This design was run with a modified .lib file in place of the original IHP SG13G2 PDK's. Gate delays, capacitances and power were changed (see the excerpt below), so these are not the results of the original IHP SG13G2. The PDK's .lef, .gds and wire RC files are unchanged.

File: config.mk
export PLATFORM = ihp-sg13g2
export DESIGN_NAME = vga_axil_csr
export DESIGN_NICKNAME = d
export VERILOG_FILES = /design/src/rtl/vga_axil_pkg.sv /design/src/rtl/vga_edge_detect.sv /design/src/rtl/vga_axil_csr.sv
export SDC_FILE = /design/constraint.sdc
export NUM_CORES = 1
export LEC_CHECK = 0
export BUFFER_PORTS_ARGS = -buffer_cell sg13g2_buf_2
export CAP_MARGIN = 5
export CORE_MARGIN = 22
export CORE_UTILIZATION = 47
export DETAILED_ROUTE_END_ITERATION = 10
export LIB_FILES = /design/modified/sg13g2_stdcell_typ_1p20V_25C.lib
export PLACE_DENSITY = 0.7
export SYNTH_ARGS = -nofsm -noshare
export SYNTH_HDL_FRONTEND = slang
export SYNTH_SLANG_ARGS = --single-unit
File: constraint.sdc
create_clock -name clk_i -period 2.8 [get_ports clk_i]
set_clock_uncertainty 0.15 [all_clocks]
set_input_delay 0 -clock clk_i [delete_from_list [all_inputs] [get_ports clk_i]]
set_output_delay 0 -clock clk_i [all_outputs]
set_load 0.1 [all_outputs]
File: src/rtl/vga_axil_pkg.sv
// vga_axil_pkg: shared types and constants for the VGA AXI-Lite peripheral.
//   native_addr_t / axil_data_t : native word address and register data types
//   csr_addr_e                  : CSR word-address map
//   *_BIT / FRAME_CNT_LSB       : field positions inside CTRL and STATUS
//   bg_color_t                  : RGB444 background colour
package vga_axil_pkg;

    localparam int NATIVE_ADDR_W = 3;
    localparam int AXIL_DATA_W   = 32;
    localparam int FRAME_CNT_W   = 16;

    typedef logic [NATIVE_ADDR_W-1:0] native_addr_t;
    typedef logic [AXIL_DATA_W-1:0]   axil_data_t;

    typedef enum logic [NATIVE_ADDR_W-1:0] {
        CsrCtrl    = 3'd0,
        CsrStatus  = 3'd1,
        CsrBgColor = 3'd2,
        CsrFbBase  = 3'd3,
        CsrScratch = 3'd4,
        CsrId      = 3'd7
    } csr_addr_e;

    localparam int CTRL_ENABLE_BIT    = 0;
    localparam int CTRL_IRQ_EN_BIT    = 1;
    localparam int STATUS_PENDING_BIT = 0;
    localparam int FRAME_CNT_LSB      = 16;

    typedef logic [11:0] bg_color_t;

endpackage

File: src/rtl/vga_edge_detect.sv
// vga_edge_detect: single-flop edge detector for a signal already in clk_i domain.
//   clk_i    : clock
//   arst_n_i : active-low reset, sampled synchronously
//   sig_i    : monitored level
//   pulse_o  : one-cycle pulse when sig_i enters the ACTIVE level
module vga_edge_detect #(
    parameter logic ACTIVE = 1'b1
) (
    input  logic clk_i,
    input  logic arst_n_i,
    input  logic sig_i,
    output logic pulse_o
);

    logic prev_q;

    // Reset loads the inactive level so a signal already active after reset
    // still produces exactly one pulse.
    always_ff @(posedge clk_i) begin
        if (!arst_n_i) prev_q <= ~ACTIVE;
        else           prev_q <= sig_i;
    end

    assign pulse_o = (sig_i == ACTIVE) && (prev_q != ACTIVE);

endmodule

File: src/rtl/vga_axil_csr.sv
// vga_axil_csr: VGA control/status register bank behind the AXI-Lite slave FSM.
//   clk_i, arst_n_i           : clock, synchronous active-low reset
//   write_en_i/addr_write_i/data_i : native write channel
//   read_en_i/addr_read_i/data_o   : native read channel (data_o combinational)
//   vsync_i                   : vsync, active level VSYNC_ACTIVE
//   enable_o/bg_color_o/fb_base_o  : frame-boundary shadows of CTRL.enable, BG_COLOR, FB_BASE
//   irq_o                     : level interrupt = pending & irq_en (registered)
// Optional: define VGA_AXIL_CSR_ID_REG_EN to map a read-only ID register at address 7.
module vga_axil_csr
    import vga_axil_pkg::*;
#(
    parameter int                    NATIVE_ADDR_WIDTH = 3,
    parameter int                    DATA_WIDTH        = 32,
    parameter logic                  VSYNC_ACTIVE      = 1'b0,
    parameter logic [DATA_WIDTH-1:0] ID_VALUE          = 32'h5647_4131
) (
    input  logic                         clk_i,
    input  logic                         arst_n_i,
    input  logic                         write_en_i,
    input  logic [NATIVE_ADDR_WIDTH-1:0] addr_write_i,
    input  logic [DATA_WIDTH-1:0]        data_i,
    input  logic                         read_en_i,
    input  logic [NATIVE_ADDR_WIDTH-1:0] addr_read_i,
    output logic [DATA_WIDTH-1:0]        data_o,
    input  logic                         vsync_i,
    output logic                         enable_o,
    output logic [11:0]                  bg_color_o,
    output logic [DATA_WIDTH-1:0]        fb_base_o,
    output logic                         irq_o
);

    logic [1:0]             ctrl_q, ctrl_next;
    bg_color_t              bg_q, bg_next;
    logic [DATA_WIDTH-1:0]  fb_q, fb_next, scratch_q;
    logic                   pending_q, pending_next;
    logic [FRAME_CNT_W-1:0] frame_cnt_q;
    logic                   enable_sh_q, irq_q;
    bg_color_t              bg_sh_q;
    logic [DATA_WIDTH-1:0]  fb_sh_q;
    logic                   vsync_edge;
    logic                   wr_ctrl, wr_status, wr_bg, wr_fb, wr_scratch;

    vga_edge_detect #(.ACTIVE(VSYNC_ACTIVE)) u_vsync_edge (
        .clk_i    (clk_i),
        .arst_n_i (arst_n_i),
        .sig_i    (vsync_i),
        .pulse_o  (vsync_edge)
    );

    assign wr_ctrl    = write_en_i && (addr_write_i == NATIVE_ADDR_WIDTH'(CsrCtrl));
    assign wr_status  = write_en_i && (addr_write_i == NATIVE_ADDR_WIDTH'(CsrStatus));
    assign wr_bg      = write_en_i && (addr_write_i == NATIVE_ADDR_WIDTH'(CsrBgColor));
    assign wr_fb      = write_en_i && (addr_write_i == NATIVE_ADDR_WIDTH'(CsrFbBase));
    assign wr_scratch = write_en_i && (addr_write_i == NATIVE_ADDR_WIDTH'(CsrScratch));

    // Post-write values: shadows, the frame counter enable and irq all see a
    // write landing in the same cycle as the frame edge.
    assign ctrl_next = wr_ctrl ? {data_i[CTRL_IRQ_EN_BIT], data_i[CTRL_ENABLE_BIT]} : ctrl_q;
    assign bg_next   = wr_bg   ? data_i[$bits(bg_color_t)-1:0] : bg_q;
    assign fb_next   = wr_fb   ? data_i : fb_q;

    // A new frame edge beats a simultaneous W1C so no event is lost.
    assign pending_next = vsync_edge ? 1'b1
                        : (wr_status && data_i[STATUS_PENDING_BIT]) ? 1'b0
                        : pending_q;

    always_ff @(posedge clk_i) begin
        if (!arst_n_i) begin
            ctrl_q      <= '0;
            bg_q        <= '0;
            fb_q        <= '0;
            scratch_q   <= '0;
            pending_q   <= 1'b0;
            frame_cnt_q <= '0;
            enable_sh_q <= 1'b0;
            bg_sh_q     <= '0;
            fb_sh_q     <= '0;
            irq_q       <= 1'b0;
        end else begin
            ctrl_q    <= ctrl_next;
            bg_q      <= bg_next;
            fb_q      <= fb_next;
            pending_q <= pending_next;
            irq_q     <= pending_next & ctrl_next[CTRL_IRQ_EN_BIT];
            if (wr_scratch) scratch_q <= data_i;
            if (vsync_edge) begin
                enable_sh_q <= ctrl_next[CTRL_ENABLE_BIT];
                bg_sh_q     <= bg_next;
                fb_sh_q     <= fb_next;
                if (ctrl_next[CTRL_ENABLE_BIT]) frame_cnt_q <= frame_cnt_q + 1'b1;
            end
        end
    end

    always_comb begin
        data_o = '0;
        case (addr_read_i)
            NATIVE_ADDR_WIDTH'(CsrCtrl): begin
                data_o[CTRL_ENABLE_BIT] = ctrl_q[CTRL_ENABLE_BIT];
                data_o[CTRL_IRQ_EN_BIT] = ctrl_q[CTRL_IRQ_EN_BIT];
            end
            NATIVE_ADDR_WIDTH'(CsrStatus): begin
                data_o[STATUS_PENDING_BIT]               = pending_q;
                data_o[FRAME_CNT_LSB +: FRAME_CNT_W]     = frame_cnt_q;
            end
            NATIVE_ADDR_WIDTH'(CsrBgColor): data_o[$bits(bg_color_t)-1:0] = bg_q;
            NATIVE_ADDR_WIDTH'(CsrFbBase):  data_o = fb_q;
            NATIVE_ADDR_WIDTH'(CsrScratch): data_o = scratch_q;
`ifdef VGA_AXIL_CSR_ID_REG_EN
            NATIVE_ADDR_WIDTH'(CsrId):      data_o = ID_VALUE;
`endif
            default:                        data_o = '0;
        endcase
    end

    // Reads are side-effect free, so read_en_i carries no information here.
`ifdef VGA_AXIL_CSR_ID_REG_EN
    logic unused_inputs;
    assign unused_inputs = read_en_i;
`else
    logic unused_inputs;
    assign unused_inputs = ^{read_en_i, ID_VALUE};
`endif

    assign enable_o   = enable_sh_q;
    assign bg_color_o = bg_sh_q;
    assign fb_base_o  = fb_sh_q;
    assign irq_o      = irq_q;

endmodule

File: ihp-sg13g2_excerpts/config.mk
# From ihp-sg13g2/config.mk (excerpt)
# A value set with ?= is a default, which the design's own settings replace.
export DONT_USE_CELLS += \
sg13g2_lgcp_1 \
sg13g2_sighold \
sg13g2_slgcp_1 \
sg13g2_dfrbp_2
export IO_PLACER_V ?= Metal2
export IO_PLACER_H ?= Metal3
export CORE_MARGIN ?= 17.5
export PLACE_DENSITY ?= 0.65
export MIN_ROUTING_LAYER    ?= Metal2
export MAX_ROUTING_LAYER    ?= Metal5
File: ihp-sg13g2_excerpts/tech.lef
# From ihp-sg13g2/lef/sg13g2_tech.lef (excerpt)
LAYER Metal2
  TYPE ROUTING ;
  DIRECTION VERTICAL ;
  PITCH 0.48 ;
  WIDTH 0.20 ;
END Metal2
LAYER Metal3
  TYPE ROUTING ;
  DIRECTION HORIZONTAL ;
  PITCH 0.42 ;
  WIDTH 0.20 ;
END Metal3
LAYER Metal4
  TYPE ROUTING ;
  DIRECTION VERTICAL ;
  PITCH 0.48 ;
  WIDTH 0.20 ;
END Metal4
LAYER Metal5
  TYPE ROUTING ;
  DIRECTION HORIZONTAL ;
  PITCH 0.42 ;
  WIDTH 0.20 ;
END Metal5
# From ihp-sg13g2/lef/sg13g2_stdcell.lef (excerpt)
SITE CoreSite
  CLASS CORE ;
  SIZE 0.48 BY 3.78 ;
END CoreSite
File: ihp-sg13g2_excerpts/setRC.tcl
# From ihp-sg13g2/setRC.tcl (excerpt)
# Resistance in kohm and capacitance in pF, per um of wire. Final timing uses extracted values instead.
set_layer_rc -layer Metal2 -resistance 2.53519E-03 -capacitance 1.69121E-04
set_layer_rc -layer Metal3 -resistance 1.54329E-03 -capacitance 1.82832E-04
set_layer_rc -layer Metal4 -resistance 6.31424E-04 -capacitance 1.66454E-04
set_layer_rc -layer Metal5 -resistance 6.84051E-04 -capacitance 8.57431E-05
set_wire_rc -signal -resistance 2.07259E-03 -capacitance 1.73072E-04
set_wire_rc -clock -resistance 2.48603E-03 -capacitance 1.44812E-04
File: ihp-sg13g2_excerpts/modified/cells.lib
/* modified .lib (not the original values) */
/* An excerpt, not the whole library; the values are the modified ones that the flow read. Cells:
   for some kinds of gate, the type with the most instances after synthesis of the first run. Some
   cells of the worst setup path after layout of the first run are included. Some of that path's
   arcs have their delay table, with only the index points near the path's slews and loads. Further
   tables are examples, with their first few index points only. Everything else is left out. */
/* /design/modified/sg13g2_stdcell_typ_1p20V_25C.lib (modified) */
library (sg13g2_stdcell_typ_1p20V_25C) {
  delay_model : table_lookup;
  capacitive_load_unit (1,pf);
  leakage_power_unit : "1pW";
  time_unit : "1ns";
  voltage_unit : "1V";
  input_threshold_pct_fall : 50;
  input_threshold_pct_rise : 50;
  nom_voltage : 1.2;
  output_threshold_pct_fall : 50;
  output_threshold_pct_rise : 50;
  slew_lower_threshold_pct_fall : 20;
  slew_lower_threshold_pct_rise : 20;
  slew_upper_threshold_pct_fall : 80;
  slew_upper_threshold_pct_rise : 80;
  power_lut_template (POWER_7x7ds1) {
    variable_1 : input_transition_time;
    variable_2 : total_output_net_capacitance;
  }
  lu_table_template (TIMING_DELAY_7x7ds1) {
    variable_1 : input_net_transition;
    variable_2 : total_output_net_capacitance;
  }
  power_lut_template (passive_POWER_7x1ds1) {
    variable_1 : input_transition_time;
  }
  cell (sg13g2_a21oi_1) {
    area : 9.072;
    cell_leakage_power : 236.967;
    pin (Y) {
      direction : "output";
      function : "!((A1*A2)+B1)";
      timing () {
        related_pin : "A1";
        timing_sense : negative_unate;
        timing_type : combinational;
        cell_rise (TIMING_DELAY_7x7ds1) {
          index_1 ("0.0186, 0.0966");
          index_2 ("0.001, 0.0234");
          values ( \
            "0.0619215, 0.235888", \
            "0.0958951, 0.278734" \
          );
        }
      }
    }
    pin (A1) {
      direction : "input";
      capacitance : 0.00364684;
    }
    pin (A2) {
      direction : "input";
      capacitance : 0.00368988;
    }
    pin (B1) {
      direction : "input";
      capacitance : 0.00348273;
    }
  }
  cell (sg13g2_and2_1) {
    area : 9.072;
    cell_leakage_power : 213.296;
    pin (X) {
      direction : "output";
      function : "(A*B)";
      timing () {
        related_pin : "A";
        timing_sense : positive_unate;
        timing_type : combinational;
        cell_rise (TIMING_DELAY_7x7ds1) {
          index_1 ("0.0186, 0.0966, 0.174");
          index_2 ("0.001, 0.0234, 0.039");
          values ( \
            "0.123313, 0.251253, 0.33254", \
            "0.183186, 0.312936, 0.394082", \
            "0.222476, 0.353763, 0.435329" \
          );
        }
      }
    }
    pin (A) {
      direction : "input";
      capacitance : 0.00289852;
    }
    pin (B) {
      direction : "input";
      capacitance : 0.00289118;
    }
  }
  cell (sg13g2_buf_1) {
    area : 7.2576;
    cell_leakage_power : 183.126;
    pin (X) {
      direction : "output";
      function : "A";
    }
    pin (A) {
      direction : "input";
      capacitance : 0.00287451;
    }
  }
  cell (sg13g2_buf_2) {
    area : 9.072;
    pin (X) {
      direction : "output";
      function : "A";
      timing () {
        related_pin : "A";
        timing_sense : positive_unate;
        timing_type : combinational;
        cell_fall (TIMING_DELAY_7x7ds1) {
          index_1 ("0.0186, 0.0966");
          index_2 ("0.001, 0.0468, 0.078");
          values ( \
            "0.0964554, 0.193657, 0.249175", \
            "0.153779, 0.253035, 0.308688" \
          );
        }
      }
    }
    pin (A) {
      direction : "input";
      capacitance : 0.00332646;
    }
  }
  cell (sg13g2_buf_8) {
    area : 23.5872;
    pin (X) {
      direction : "output";
      function : "A";
      timing () {
        related_pin : "A";
        timing_sense : positive_unate;
        timing_type : combinational;
        cell_rise (TIMING_DELAY_7x7ds1) {
          index_1 ("0.0966, 0.174, 0.3294, 0.6408");
          index_2 ("0.001, 0.1872, 0.312");
          values ( \
            "0.148012, 0.264958, 0.334033", \
            "0.186876, 0.306924, 0.37585", \
            "0.243074, 0.370173, 0.438542", \
            "0.320557, 0.462755, 0.530013" \
          );
        }
      }
    }
    pin (A) {
      direction : "input";
      capacitance : 0.0108785;
    }
  }
  cell (sg13g2_dfrbpq_1) {
    area : 48.9888;
    cell_leakage_power : 1072.08;
    pin (Q) {
      direction : "output";
      function : "IQ";
      timing () {
        related_pin : "CLK";
        timing_sense : non_unate;
        timing_type : rising_edge;
        cell_rise (TIMING_DELAY_7x7ds1) {
          index_1 ("0.0186, 0.0966");
          index_2 ("0.001, 0.0234");
          values ( \
            "0.218837, 0.310178", \
            "0.271436, 0.363583" \
          );
        }
      }
    }
    pin (CLK) {
      direction : "input";
      capacitance : 0.00310204;
      internal_power () {
        rise_power (passive_POWER_7x1ds1) {
          index_1 ("0.0186, 0.0966");
          values ( \
            "0.0150236, 0.0144983" \
          );
        }
      }
    }
    pin (D) {
      direction : "input";
      capacitance : 0.00158997;
    }
    pin (RESET_B) {
      direction : "input";
      capacitance : 0.00569706;
    }
    ff (IQ,IQN) {
      clear : "RESET_B'";
      clocked_on : "CLK";
      next_state : "D";
    }
  }
  cell (sg13g2_dlygate4sd3_1) {
    area : 16.3296;
    pin (X) {
      direction : "output";
      function : "A";
      timing () {
        related_pin : "A";
        timing_sense : positive_unate;
        timing_type : combinational;
        cell_rise (TIMING_DELAY_7x7ds1) {
          index_1 ("0.0186, 0.0966, 0.174, 0.3294");
          index_2 ("0.001, 0.0234, 0.039");
          values ( \
            "0.545181, 0.668269, 0.739121", \
            "0.609357, 0.732505, 0.803229", \
            "0.656765, 0.779782, 0.850814", \
            "0.728935, 0.852241, 0.923079" \
          );
        }
        cell_fall (TIMING_DELAY_7x7ds1) {
          index_1 ("0.0186, 0.0966, 0.174");
          index_2 ("0.001, 0.0234");
          values ( \
            "0.567109, 0.690542", \
            "0.635279, 0.758673", \
            "0.692384, 0.815879" \
          );
        }
      }
    }
    pin (A) {
      direction : "input";
      capacitance : 0.00190722;
    }
  }
  cell (sg13g2_inv_1) {
    area : 5.4432;
    cell_leakage_power : 77.4939;
    pin (Y) {
      direction : "output";
      function : "!(A)";
      timing () {
        related_pin : "A";
        timing_sense : negative_unate;
        timing_type : combinational;
        cell_rise (TIMING_DELAY_7x7ds1) {
          index_1 ("0.0186, 0.0966");
          index_2 ("0.001, 0.0234, 0.039");
          values ( \
            "0.0250889, 0.103574, 0.156327", \
            "0.0485967, 0.155402, 0.210257" \
          );
        }
      }
    }
    pin (A) {
      direction : "input";
      capacitance : 0.00395708;
    }
  }
  cell (sg13g2_mux2_1) {
    area : 18.144;
    cell_leakage_power : 431.093;
    pin (X) {
      direction : "output";
      function : "(!S*A0)+(S*A1)";
      timing () {
        related_pin : "A0";
        timing_sense : positive_unate;
        timing_type : combinational;
        cell_rise (TIMING_DELAY_7x7ds1) {
          index_1 ("0.0186, 0.0966, 0.174");
          index_2 ("0.001, 0.0234, 0.039");
          values ( \
            "0.114311, 0.216491, 0.280719", \
            "0.165695, 0.268357, 0.332724", \
            "0.200662, 0.304616, 0.36919" \
          );
        }
      }
      internal_power () {
        related_pin : "S";
        rise_power (POWER_7x7ds1) {
          index_1 ("0.0186, 0.0966, 0.174");
          index_2 ("0.001, 0.0234");
          values ( \
            "0.0133429, 0.0139023", \
            "0.0132086, 0.0137397", \
            "0.0131627, 0.0135898" \
          );
        }
      }
    }
    pin (A0) {
      direction : "input";
      capacitance : 0.00339227;
    }
    pin (A1) {
      direction : "input";
      capacitance : 0.00351922;
    }
    pin (S) {
      direction : "input";
      capacitance : 0.00616138;
    }
  }
  cell (sg13g2_nand2_1) {
    area : 7.2576;
    cell_leakage_power : 87.7452;
    pin (Y) {
      direction : "output";
      function : "!(A*B)";
    }
    pin (A) {
      direction : "input";
      capacitance : 0.00352083;
    }
    pin (B) {
      direction : "input";
      capacitance : 0.00363331;
    }
  }
  cell (sg13g2_nand2b_2) {
    area : 14.5152;
    pin (Y) {
      direction : "output";
      function : "!(!A_N*B)";
      timing () {
        related_pin : "A_N";
        timing_sense : positive_unate;
        timing_type : combinational;
        cell_fall (TIMING_DELAY_7x7ds1) {
          index_1 ("0.0186, 0.0966");
          index_2 ("0.001, 0.0468");
          values ( \
            "0.153269, 0.342584", \
            "0.222744, 0.412468" \
          );
        }
      }
    }
    pin (A_N) {
      direction : "input";
      capacitance : 0.00268361;
    }
    pin (B) {
      direction : "input";
      capacitance : 0.00685111;
    }
  }
  cell (sg13g2_nor2_1) {
    area : 7.2576;
    cell_leakage_power : 90.3866;
    pin (Y) {
      direction : "output";
      function : "!(A+B)";
      internal_power () {
        related_pin : "B";
        rise_power (POWER_7x7ds1) {
          index_1 ("0.0186, 0.0966");
          index_2 ("0.001, 0.0234");
          values ( \
            "0.00283408, 0.00336417", \
            "0.00272824, 0.0030428" \
          );
        }
      }
    }
    pin (A) {
      direction : "input";
      capacitance : 0.0040137;
    }
    pin (B) {
      direction : "input";
      capacitance : 0.00385316;
    }
  }
  cell (sg13g2_nor3_1) {
    area : 9.072;
    pin (Y) {
      direction : "output";
      function : "!(A+B+C)";
      timing () {
        related_pin : "C";
        timing_sense : negative_unate;
        timing_type : combinational;
        cell_rise (TIMING_DELAY_7x7ds1) {
          index_1 ("0.0966, 0.174");
          index_2 ("0.001, 0.0234");
          values ( \
            "0.107903, 0.385182", \
            "0.130137, 0.426123" \
          );
        }
      }
    }
    pin (A) {
      direction : "input";
      capacitance : 0.00397449;
    }
    pin (B) {
      direction : "input";
      capacitance : 0.00398938;
    }
    pin (C) {
      direction : "input";
      capacitance : 0.00382636;
    }
  }
  cell (sg13g2_o21ai_1) {
    area : 9.072;
    cell_leakage_power : 210.222;
    pin (Y) {
      direction : "output";
      function : "!((A1+A2)*B1)";
      timing () {
        related_pin : "A1";
        timing_sense : negative_unate;
        timing_type : combinational;
        cell_rise (TIMING_DELAY_7x7ds1) {
          index_1 ("0.0186, 0.0966, 0.174");
          index_2 ("0.001, 0.0234, 0.039");
          values ( \
            "0.117641, 0.393584, 0.582532", \
            "0.167813, 0.450616, 0.640063", \
            "0.200436, 0.499426, 0.689566" \
          );
        }
      }
    }
    pin (A1) {
      direction : "input";
      capacitance : 0.00441673;
    }
    pin (A2) {
      direction : "input";
      capacitance : 0.00437619;
    }
    pin (B1) {
      direction : "input";
      capacitance : 0.00420462;
    }
  }
  cell (sg13g2_or2_1) {
    area : 9.072;
    cell_leakage_power : 166.598;
    pin (X) {
      direction : "output";
      function : "(A+B)";
      timing () {
        related_pin : "A";
        timing_sense : positive_unate;
        timing_type : combinational;
        cell_rise (TIMING_DELAY_7x7ds1) {
          index_1 ("0.0186, 0.0966, 0.174");
          index_2 ("0.001, 0.0234");
          values ( \
            "0.0682037, 0.148033", \
            "0.113172, 0.193634", \
            "0.142171, 0.223685" \
          );
        }
      }
    }
    pin (A) {
      direction : "input";
      capacitance : 0.00348094;
    }
    pin (B) {
      direction : "input";
      capacitance : 0.00323894;
    }
  }
  cell (sg13g2_tiehi) {
    area : 7.2576;
    cell_leakage_power : 77.2279;
    pin (L_HI) {
      direction : "output";
      function : "1";
    }
  }
  cell (sg13g2_xnor2_1) {
    area : 14.5152;
    cell_leakage_power : 438.226;
    pin (Y) {
      direction : "output";
      function : "!(A^B)";
      timing () {
        related_pin : "A";
        timing_sense : non_unate;
        timing_type : combinational;
        cell_rise (TIMING_DELAY_7x7ds1) {
          index_1 ("0.0186, 0.0966, 0.174");
          index_2 ("0.001, 0.0234");
          values ( \
            "0.0930173, 0.31877", \
            "0.140114, 0.373777", \
            "0.169371, 0.421288" \
          );
        }
      }
    }
    pin (A) {
      direction : "input";
      capacitance : 0.0053407;
    }
    pin (B) {
      direction : "input";
      capacitance : 0.00483389;
    }
  }
}
# results with the modified .lib
After elaboration in Yosys (flattened, before gate mapping)
Cells that the tools add are included.
W data, S select, Z words.
Cells by class
  $add $sub $neg: 1
  eq/ne operators: 8
  multiplexer cells: 10
  bitwise logic cells: 2
  reduce and logical (&&, ||, !) cells: 10
Operator list (number)
  $pmux W16 S3: 1
  $mux W32: 1
  $pmux W10 S3: 1
  $add A16 B1 Y16 const B: 1
  $eq A3 B2 Y1 const B: 4
  $mux W12: 1
  $pmux W4 S2: 1
  $logic_and A1 B1 Y1: 7
  $eq A3 B1 Y1 const B: 2
  $eq A3 B3 Y1 const B: 2
  $logic_not A3 Y1: 2
  $pmux W1 S5: 1
  $pmux W1 S4: 1
  $mux W1: 2
  $mux W2: 1
  $reduce_and A2 Y1: 1
  $and A1 B1 Y1: 1
  $not A1 Y1: 1
Storage, ports and cells
  bits in registers: 142
  output and inout port bits: 78
  logic and storage cells: 42

Depth between registers and ports, before layout
Gate-level depths: netlist of the first run.
  word-level depth: 6
  gate-level depth with buffers: 7
  depth with buffers taken out: 5

Modules after synthesis
Synthesis of the first run repeated with hierarchy kept, for this count alone.
Unflattened totals
  cells, all modules: 801
  area, all modules: 13159.3 µm²
Modules (own cells, without submodules)
  vga_axil_csr: instances 1, cells an instance 797, area each 13084.9 µm², seq. area each 6907.4 µm²
  vga_edge_detect: instances 1, cells an instance 4, area each 74.4 µm², seq. area each 49.0 µm²

Worst setup path before layout of the first run
No wires, ideal clock.
  kind: input to output
  start: input addr_read_i[1]
  end: output data_o[10]
  arrival time: 2307 ps
  data required time: 2650 ps
  path slack: 343 ps
  stages: 5
  buffers on the path: 2
  path through: buf_2 > nor2b_1 > buf_1 > a22oi_1 > o21ai_1
Between the ends
  word-level cells in the longest chain between the ends: 2
  elaborated cells on any way between the ends: 4
  classes of those cells: eq/ne: 3; mux: 1
RTL lines
  from (decl): RTL line vga_axil_csr.sv:23  | input logic [NATIVE_ADDR_WIDTH-1:0] addr_read_i,
  $eq A3 B3 Y1 / $eq A3 B2 Y1 (equally long branches): RTL line vga_axil_csr.sv:97  | case (addr_read_i)
  $pmux W10 S3 *: RTL line vga_axil_csr.sv:97
  to (decl): RTL line vga_axil_csr.sv:24  | output logic [DATA_WIDTH-1:0] data_o,
Every way passes the cells marked *; elsewhere a longest branch is shown, timed or not.

Worst setup path after layout of the first run
  start: input addr_write_i[0]
  end: register scratch_q[28]
Between the ends
  word-level cells in the longest chain between the ends: 2
RTL lines
  from (decl): RTL line vga_axil_csr.sv:20  | input logic [NATIVE_ADDR_WIDTH-1:0] addr_write_i,
  $eq A3 B3 Y1: RTL line vga_axil_csr.sv:54  | assign wr_scratch = write_en_i && (addr_write_i == NATIVE_ADDR_WIDTH'(CsrScratch));
  $logic_and A1 B1 Y1: RTL line vga_axil_csr.sv:54
  to (signal assigned): RTL line vga_axil_csr.sv:85  | if (wr_scratch) scratch_q <= data_i;
  to (decl): RTL line vga_axil_csr.sv:34  | logic [DATA_WIDTH-1:0] fb_q, fb_next, scratch_q;
No other way between the ends.
A chain may end at the register's enable or synchronous reset.

Use of the excerpt's cells after synthesis of the first run
Cells by type
  dfrbpq_1: number 142, total area 6956.4 µm²
  nor2_1: number 106, total area 769.3 µm²
  nand2_1: number 67, total area 486.3 µm²
  a21oi_1: number 60, total area 544.3 µm²
  and2_1: number 56, total area 508.0 µm²
  mux2_1: number 51, total area 925.3 µm²
  nor3_1: number 45, total area 408.2 µm²
  buf_1: number 39, total area 283.0 µm²
  o21ai_1: number 38, total area 344.7 µm²
  inv_1: number 13, total area 70.8 µm²
  buf_2: number 9, total area 81.6 µm²
  buf_8: number 4, total area 94.3 µm²
  or2_1: number 4, total area 36.3 µm²
  xnor2_1: number 2, total area 29.0 µm²
  nand2b_2: number 1, total area 14.5 µm²
  tiehi: number 1, total area 7.3 µm²
  types not in the excerpt (17): number 103, total area 1100.7 µm²
  all cells: number 741, total area 12660.2 µm²

Cell delays on the worst setup path of the routed design of the first run
With extracted wires. A load is pins plus wire; the timer also models wire resistance, so a delay can differ from the table's value at that load.
Start of the path
  kind: input to register
  input arrival: 0.0000 ns
Arc by arc
  dlygate4sd3_1: pins A to X, transitions fall to fall, wire delay to the input 0.0001 ns, input transition 0.0001 ns, load capacitance 0.0062 pF, arc delay 0.5794 ns
  buf_2: pins A to X, transitions fall to fall, wire delay to the input 0.0001 ns, input transition 0.0720 ns, load capacitance 0.0171 pF, arc delay 0.1702 ns
  nand2b_2: pins A_N to Y, transitions fall to fall, wire delay to the input 0.0001 ns, input transition 0.0619 ns, load capacitance 0.0177 pF, arc delay 0.2608 ns
  nor3_1: pins C to Y, transitions fall to rise, wire delay to the input 0.0003 ns, input transition 0.1311 ns, load capacitance 0.0119 pF, arc delay 0.2570 ns
  buf_8: pins A to X, transitions rise to rise, wire delay to the input 0.0001 ns, input transition 0.2564 ns, load capacitance 0.0457 pF, arc delay 0.2461 ns
  nand2_1: pins B to Y, transitions rise to fall, wire delay to the input 0.0012 ns, input transition 0.0704 ns, load capacitance 0.0074 pF, arc delay 0.1462 ns
  dlygate4sd3_1: pins A to X, transitions fall to fall, wire delay to the input 0.0001 ns, input transition 0.1089 ns, load capacitance 0.0066 pF, arc delay 0.6753 ns
  a21oi_1: pins A1 to Y, transitions fall to rise, wire delay to the input 0.0001 ns, input transition 0.0740 ns, load capacitance 0.0053 pF, arc delay 0.1208 ns
  dlygate4sd3_1: pins A to X, transitions rise to rise, wire delay to the input 0.0000 ns, input transition 0.1317 ns, load capacitance 0.0035 pF, arc delay 0.6445 ns
End of the path
  arrival time: 3.1024 ns
  data required time: 3.1809 ns
  path slack: 0.0785 ns

# results with the modified .lib
==> flow_summary_export.csv, run 1 <==
group,metric,value,unit
floorplan,die_width,208,um
worst_setup_path,startpoint_type,"primary input",
worst_setup_path,worstRegToRegCells,6,
sta,drv_fanout,1,
worst_setup_path,worstPathMaxFanout,6,
sta,period_needed,2.72,ns
yosys,syn_area_per_cell,17.1,sq um
yosys,synth_area_leader_cell,"dfrbpq_1",
worst_setup_path,endpoint,"scratch_q[28]",
sta,slew_headroom,73.3,%
floorplan,dieArea,0.0433,sq mm
drt,vias,6031,
hold_path,hold_path.class,"in -> reg",
sta,finalSetupViolations,0,
hold_path,hold_path_depth,4,
worst_setup_path,worstReg2RegEnd,"fb_base_o[5]",
finish,drive_above_1_share,17.6,%
drt,drt-wirelength-per-cell,24.0,um
pwr,p_total,0.00788,W
grt,antenna_found_initial,0,
finish,antenna_cells,0,
drt,dr.pass1.iters,4,
place,io_buffers,119,
finish,syn_to_final_growth,37.0,%
drt,wl_metal4,523,um
sta,finalCritPeriodShare,97.2,%
cts,cts.htree.levels,5,
cts,cts_tree,"built",
finish,layout.nets,1172,
yosys,synth_cells,741,
drt,drt-metal2-wl,14200,um
cts,cts_root_buf,"buf_8",
sta,worst_slew_pin_slew,0.670,ns
yosys,ys_warn_count,1,
worst_setup_path,worstSetupPathType,"in -> reg",
worst_setup_path,ff2ff_setup_slack,0.47,ns
yosys,yosys.area.top_type_share,54.9,%
pwr,p_leak,1020,nW
yosys,seq_area_frac_synth,54.9,%
sta,slew_violations,0,
cts,cts_setup_buffers,0,
cts,cts_sinks,142,
run_status,violations,"fanout limit",
sta,clock.fmax,0.367,GHz
yosys,synth_area_leaders,"dfrbpq_1 (55%), mux2_1 (7.3%), nor2_1 (6.1%), a21oi_1 (4.3%), and2_1 (4.0%)",
floorplan,core-area,0.0266,sq mm
worst_setup_path,crit_start,"addr_write_i[0]",
pwr,ir_worst_vdd,4230,uV
place,place_congestion,0.507,
worst_setup_path,crit_arrival,3.10,ns
grt,grt_use_total,8.65,%
drt,ant_nets,0,
grt,grt_pass1_vias,6344,
grt,global_route.overflow_total,0,
drt,drt_iter0_drc,303,
worst_setup_path,crit-reg2reg-launch,"u_vsync_edge.prev_q",
drt,dr_wl_metal3,12700,um
yosys,ys_ff_latch,142,
floorplan,pin_count,121,
sta,grt_setup_unrepaired,"false",
yosys,syn_area,0.0127,sq mm
yosys,yosysUniqueCellTypes,33,
sta,tns,0,ns
grt,grt_max_degree,17,
cts,clkTransAtPathRegs,0.04,ns
drt,drc,0,
floorplan,rows,43,
worst_setup_path,required,3.18,ns
drt,routed_via_density,5.29,
pwr,p_per_area,454,mW/mm^2
cts,clk_latency,0.71,ns
floorplan,nWellTaps,0,
run_status,status,"finished with violations",
grt,grt_pass1_wl,42100,um
sta,finalHoldViolCount,0,
finish,nFillCells,1293,
cts,cts_buffers,49,
floorplan,start_util,47.6,%
place,dpl.hpwl,20800,um
cts,cts.path.max_buffers,3,
floorplan,die_y,208,um
flow_run,maxCapViolations,0,
worst_setup_path,cp-end-kind,"flip-flop",
drt,top_layer_used,"Metal5",
drt,wl,27400,um
[worst max-delay path, stage by stage]
cell	delay, ns
dlygate4sd3_1	0.58
buf_2	0.17
nand2b_2	0.26
nor3_1	0.26
buf_8	0.25
nand2_1	0.15
dlygate4sd3_1	0.68
a21oi_1	0.12
dlygate4sd3_1	0.64
[cell usage in the layout, fill, tap and decap left out, drive strengths merged, types with 37 or more instances in the layout]
master	instances
dlygate4sd3	51
dfrbpq	142
tiehi	142
and2	56
nor2	107
nand2	67
a21oi	61
o21ai	38
buf	263
nand2b	37
nor3	50
mux2	51
[what timing repair did]
action                                  CTS  global route
hold buffers                             52             0
endpoints found under the hold margin   134             0
endpoints found under the setup margin    0             2
resized for setup                         0             1
[cell type report]
class	instances	area, sq um	share of cell area [%]
clock buffers	63	1630	9.40
multi-input cells	530	5130	29.6
tie cells	142	1030	5.94
flip-flops and latches	142	6960	40.1
inverters	13	70.8	0.408
repair buffers	251	2530	14.6
[routing by layer]
layer   track usage (%)  vias up
Metal3             14.4      100
Metal5                0        -
Metal2             20.8     2692
Metal1                -     3237
Metal4            0.125        2
[worst min-delay path by stage]
stage	start	to	slack [ns]
finish	data_i[27]	scratch_q[27]	0.07
global route	vsync_i	u_vsync_edge.prev_q	0.05
CTS	data_i[24]	scratch_q[24]	0.04
detailed placement	data_i[24]	scratch_q[24]	0.17
global placement	data_i[13]	scratch_q[13]	0.16
floorplan	vsync_i	u_vsync_edge.prev_q	0.02
[where the power goes]
part,switching [W],internal (W)
sequential,0.0000250,0.00382
combinational,0.000333,0.000201
clock,0.000840,0.00265
total,0.00120,0.00668
[Yosys cell counts]
master	n
a21o_1	1
a21oi_1	60
a21oi_2	1
a221oi_1	1
a22oi_1	18
and2_1	56
and3_1	1
and4_1	2
buf_1	39
buf_2	9
buf_4	3
buf_8	4
dfrbpq_1	142
inv_1	13
mux2_1	51
nand2_1	67
nand2b_1	36
nand2b_2	1
nand3_1	5
nand3b_1	4
nand4_1	7
nor2_1	106
nor2_2	1
nor2b_1	14
nor2b_2	1
nor3_1	45
nor3_2	5
nor4_2	1
o21ai_1	38
or2_1	4
or3_1	2
tiehi	1
xnor2_1	2
[metrics by stage]
| step | instance area [sq um] | hold WS, ns | util (%) | setup WS, ns | std cells |
|---|---|---|---|---|---|
| after floorplan | 13700 | 0.0203 | - | 0.343 | 882 |
| after global placement | 14900 | 0.165 | 55.9 | 0.520 | 1027 |
| after detailed placement | 14900 | 0.169 | 55.9 | 0.460 | 1027 |
| after CTS | 17400 | 0.0427 | 65.2 | 0.120 | 1142 |
| after global routing | 17300 | 0.0454 | 65.2 | 0.0379 | 1141 |
| final | 17300 | 0.0746 | 65.2 | 0.0785 | 1141 |
[flip-flops by register name (all words and copies together) (netlist names), 2 cells and up]
register,cells
fb_base_o,32
bg_q,12
bg_color_o,12
ctrl_q,2
fb_q,32
scratch_q,32
frame_cnt_q,16
[cells by family after synthesis]
group / after synthesis / share of synthesized area [%]
compound gates: 119 / 8.89
flops: 142 / 54.9
mux: 51 / 7.31
xor+xnor: 2 / 0.229
other cells: 1 / 0.0573
simple gates: 358 / 24.0
buf+inv: 68 / 4.53
Power figures use the tool's default switching activity.
==> run 2, diff against run 1 <==
--- a/config.mk
+++ b/config.mk
@@ -7,6 +7,7 @@
 export LEC_CHECK = 0
 export BUFFER_PORTS_ARGS = -buffer_cell sg13g2_buf_2
 export CAP_MARGIN = 5
+export CORE_ASPECT_RATIO = 1.75
 export CORE_MARGIN = 22
 export CORE_UTILIZATION = 47
 export DETAILED_ROUTE_END_ITERATION = 10
# results with the modified .lib
==> run 2 against run 1 <==
  * The flow still finishes with violations (fanout limit)
  * Register-to-register slack got worse by 0.16 ns
  * Core utilization decreased by 0.40 points
  * Critical path depth decreased by 1
  * Maximum frequency shrank 1.3%
  * Critical endpoint is now ctrl_q[1]
==> flow_summary_export.csv, run 2 (same netlist as run 1, synthesis figures left out) <==
group,metric,value,unit
worst_setup_path,worstReg2RegEnd,"fb_base_o[16]",
hold_path,hold_path_depth,4,
sta,finalHoldViolCount,0,
worst_setup_path,worstPathMaxFanout,3,
pwr,p_total,0.00788,W
finish,syn_to_final_growth,36.5,%
worst_setup_path,crit_slowest_cell,"dlygate4sd3_1",
floorplan,nWellTaps,0,
sta,slew_headroom,74.7,%
cts,cts_root_buf,"buf_8",
grt,grt_max_degree,17,
worst_setup_path,required,3.17,ns
cts,cts_setup_buffers,0,
drt,drc,0,
pwr,p_leak,1020,nW
place,place_congestion,0.561,
sta,period_needed,2.76,ns
grt,grt_use_total,8.94,%
grt,antenna_found_initial,0,
drt,vias,6115,
sta,drv_fanout,1,
drt,routed_via_density,5.38,
flow_run,maxCapViolations,0,
worst_setup_path,crit_path_frequent_cell,"dlygate4sd3_1",
pwr,ir_worst_vdd,7100,uV
cts,cts_sinks,142,
sta,finalCritPeriodShare,98.4,%
drt,drt-wirelength-per-cell,25.0,um
cts,cts.path.max_buffers,3,
place,place_ws,0.333,ns
drt,wl,28400,um
floorplan,rows,57,
worst_setup_path,slowest_delay,0.70,ns
cts,clkTransAtPathRegs,0.04,ns
hold_path,hold_end,"scratch_q[23]",
cts,cts.htree.levels,5,
place,dpl.hpwl,21800,um
sta,slew_violations,0,
worst_setup_path,crit_start,"write_en_i",
worst_setup_path,path_delay_family,"buffers and inverters",
sta,hold_ws,0.0917,ns
hold_path,hold_path.class,"in -> reg",
floorplan,dieArea,0.0439,sq mm
finish,most-common-layout-cells,"dfrbpq_1 (142), tiehi (142), buf_2 (141), nor2_1 (106), buf_1 (69)",
sta,tns,0,ns
worst_setup_path,ff2ff_setup_slack,0.31,ns
drt,drt_iter0_drc,339,
finish,nFillCells,1353,
sta,grt_setup_unrepaired,"false",
hold_path,hp-start,"data_i[23]",
floorplan,start_util,47.5,%
grt,grt_pass1_vias,6282,
floorplan,die_y,261,um
cts,cts_tree,"built",
worst_setup_path,crit_arrival,3.13,ns
worst_setup_path,cp_num_buf_inv,5,
finish,layout.nets,1167,
place,io_buffers,119,
grt,global_route.overflow_total,0,
sta,clock.fmax,0.363,GHz
drt,ant_nets,0,
run_status,status,"finished with violations",
cts,cts_buffers,49,
sta,setup_ws,0.0435,ns
run_status,violations,"fanout limit",
finish,drive_above_1_share,17.8,%
finish,antenna_cells,0,
worst_setup_path,crit_path_cell_trace,"dlygate4sd3_1 > buf_2 > nor2b_2 > dlygate4sd3_1 > nand3_1 > dlygate4sd3_1 > a21oi_1 > dlygate4sd3_1",
pwr,p_per_area,456,mW/mm^2
drt,dr.pass1.iters,5,
worst_setup_path,crit-reg2reg-launch,"u_vsync_edge.prev_q",
worst_setup_path,startpoint_type,"primary input",
worst_setup_path,worstRegToRegCells,6,
floorplan,core-area,0.0267,sq mm
sta,worst_slew_pin_slew,0.635,ns
sta,finalSetupViolations,0,
floorplan,pin_count,121,
floorplan,die_width,168,um
cts,clk_latency,0.70,ns
worst_setup_path,cp-end-kind,"flip-flop",
worst_setup_path,worstSetupPathType,"in -> reg",
grt,grt_pass1_wl,44100,um
[run 2: changes by cell type in the layout (fill, tap and decap cells not counted)]
cell | previous run | this run
buf_1 | 73 | 69
dlygate4sd3_1 | 51 | 48
and2_1 | 55 | 56
and2_2 | 1 | 0
buf_2 | 140 | 141
buf_4 | 0 | 1
[run 2: tightest hold or removal path: stages]
cell and delay [ns]:
dlygate4sd3_1 0.57, buf_2 0.15, nand2_1 0.07, a21oi_1 0.09
[run 2: metrics by stage]
stage	area (sq um)	std cells	util [%]
after floorplan	13700	882	-
after global placement	14900	1025	55.7
after detailed placement	14900	1025	55.7
after CTS	17300	1136	64.8
after global routing	17300	1136	64.8
final	17300	1136	64.8
[run 2: worst max path at each step]
stage | slack [ns] | end | cells past startpoint
floorplan | 0.34 | data_o[10] | 5
global placement | 0.42 | fb_base_o[16] | 6
detailed placement | 0.33 | fb_base_o[15] | 6
CTS | 0.11 | ctrl_q[1] | 8
global route | 0.02 | ctrl_q[1] | 8
finish | 0.04 | ctrl_q[1] | 8
[run 2: metal layers]
layer / global-route usage [%] / vias to the layer above / routed length, um
Metal1: - / 3245 / -
Metal2: 24.9 / 2753 / 16600
Metal5: 0 / - / 0
Metal3: 12.2 / 117 / 11100
Metal4: 0.174 / 0 / 667
[run 2: what timing repair did]
action,4_1_cts,5_1_grt
resized for setup,0,1
endpoints found under the setup margin,0,1
hold buffers,48,0
hold endpoints to repair,132,0
[run 2: cell type report]
class	instances	area, sq um	share of cell area [%]
Sequential cell	142	6960	40.2
Timing Repair Buffer	246	2470	14.3
Multi-Input combinational cell	530	5120	29.6
Tie cell	142	1030	5.96
Inverter	13	70.8	0.409
Clock buffer	63	1630	9.44
[run 2: where the power goes]
group / total (W) / internal [W] / switching (W)
registers: 0.00385 / 0.00382 / 0.0000250
logic: 0.000538 / 0.000201 / 0.000337
clock network: 0.00349 / 0.00265 / 0.000843
total: 0.00788 / 0.00667 / 0.00121
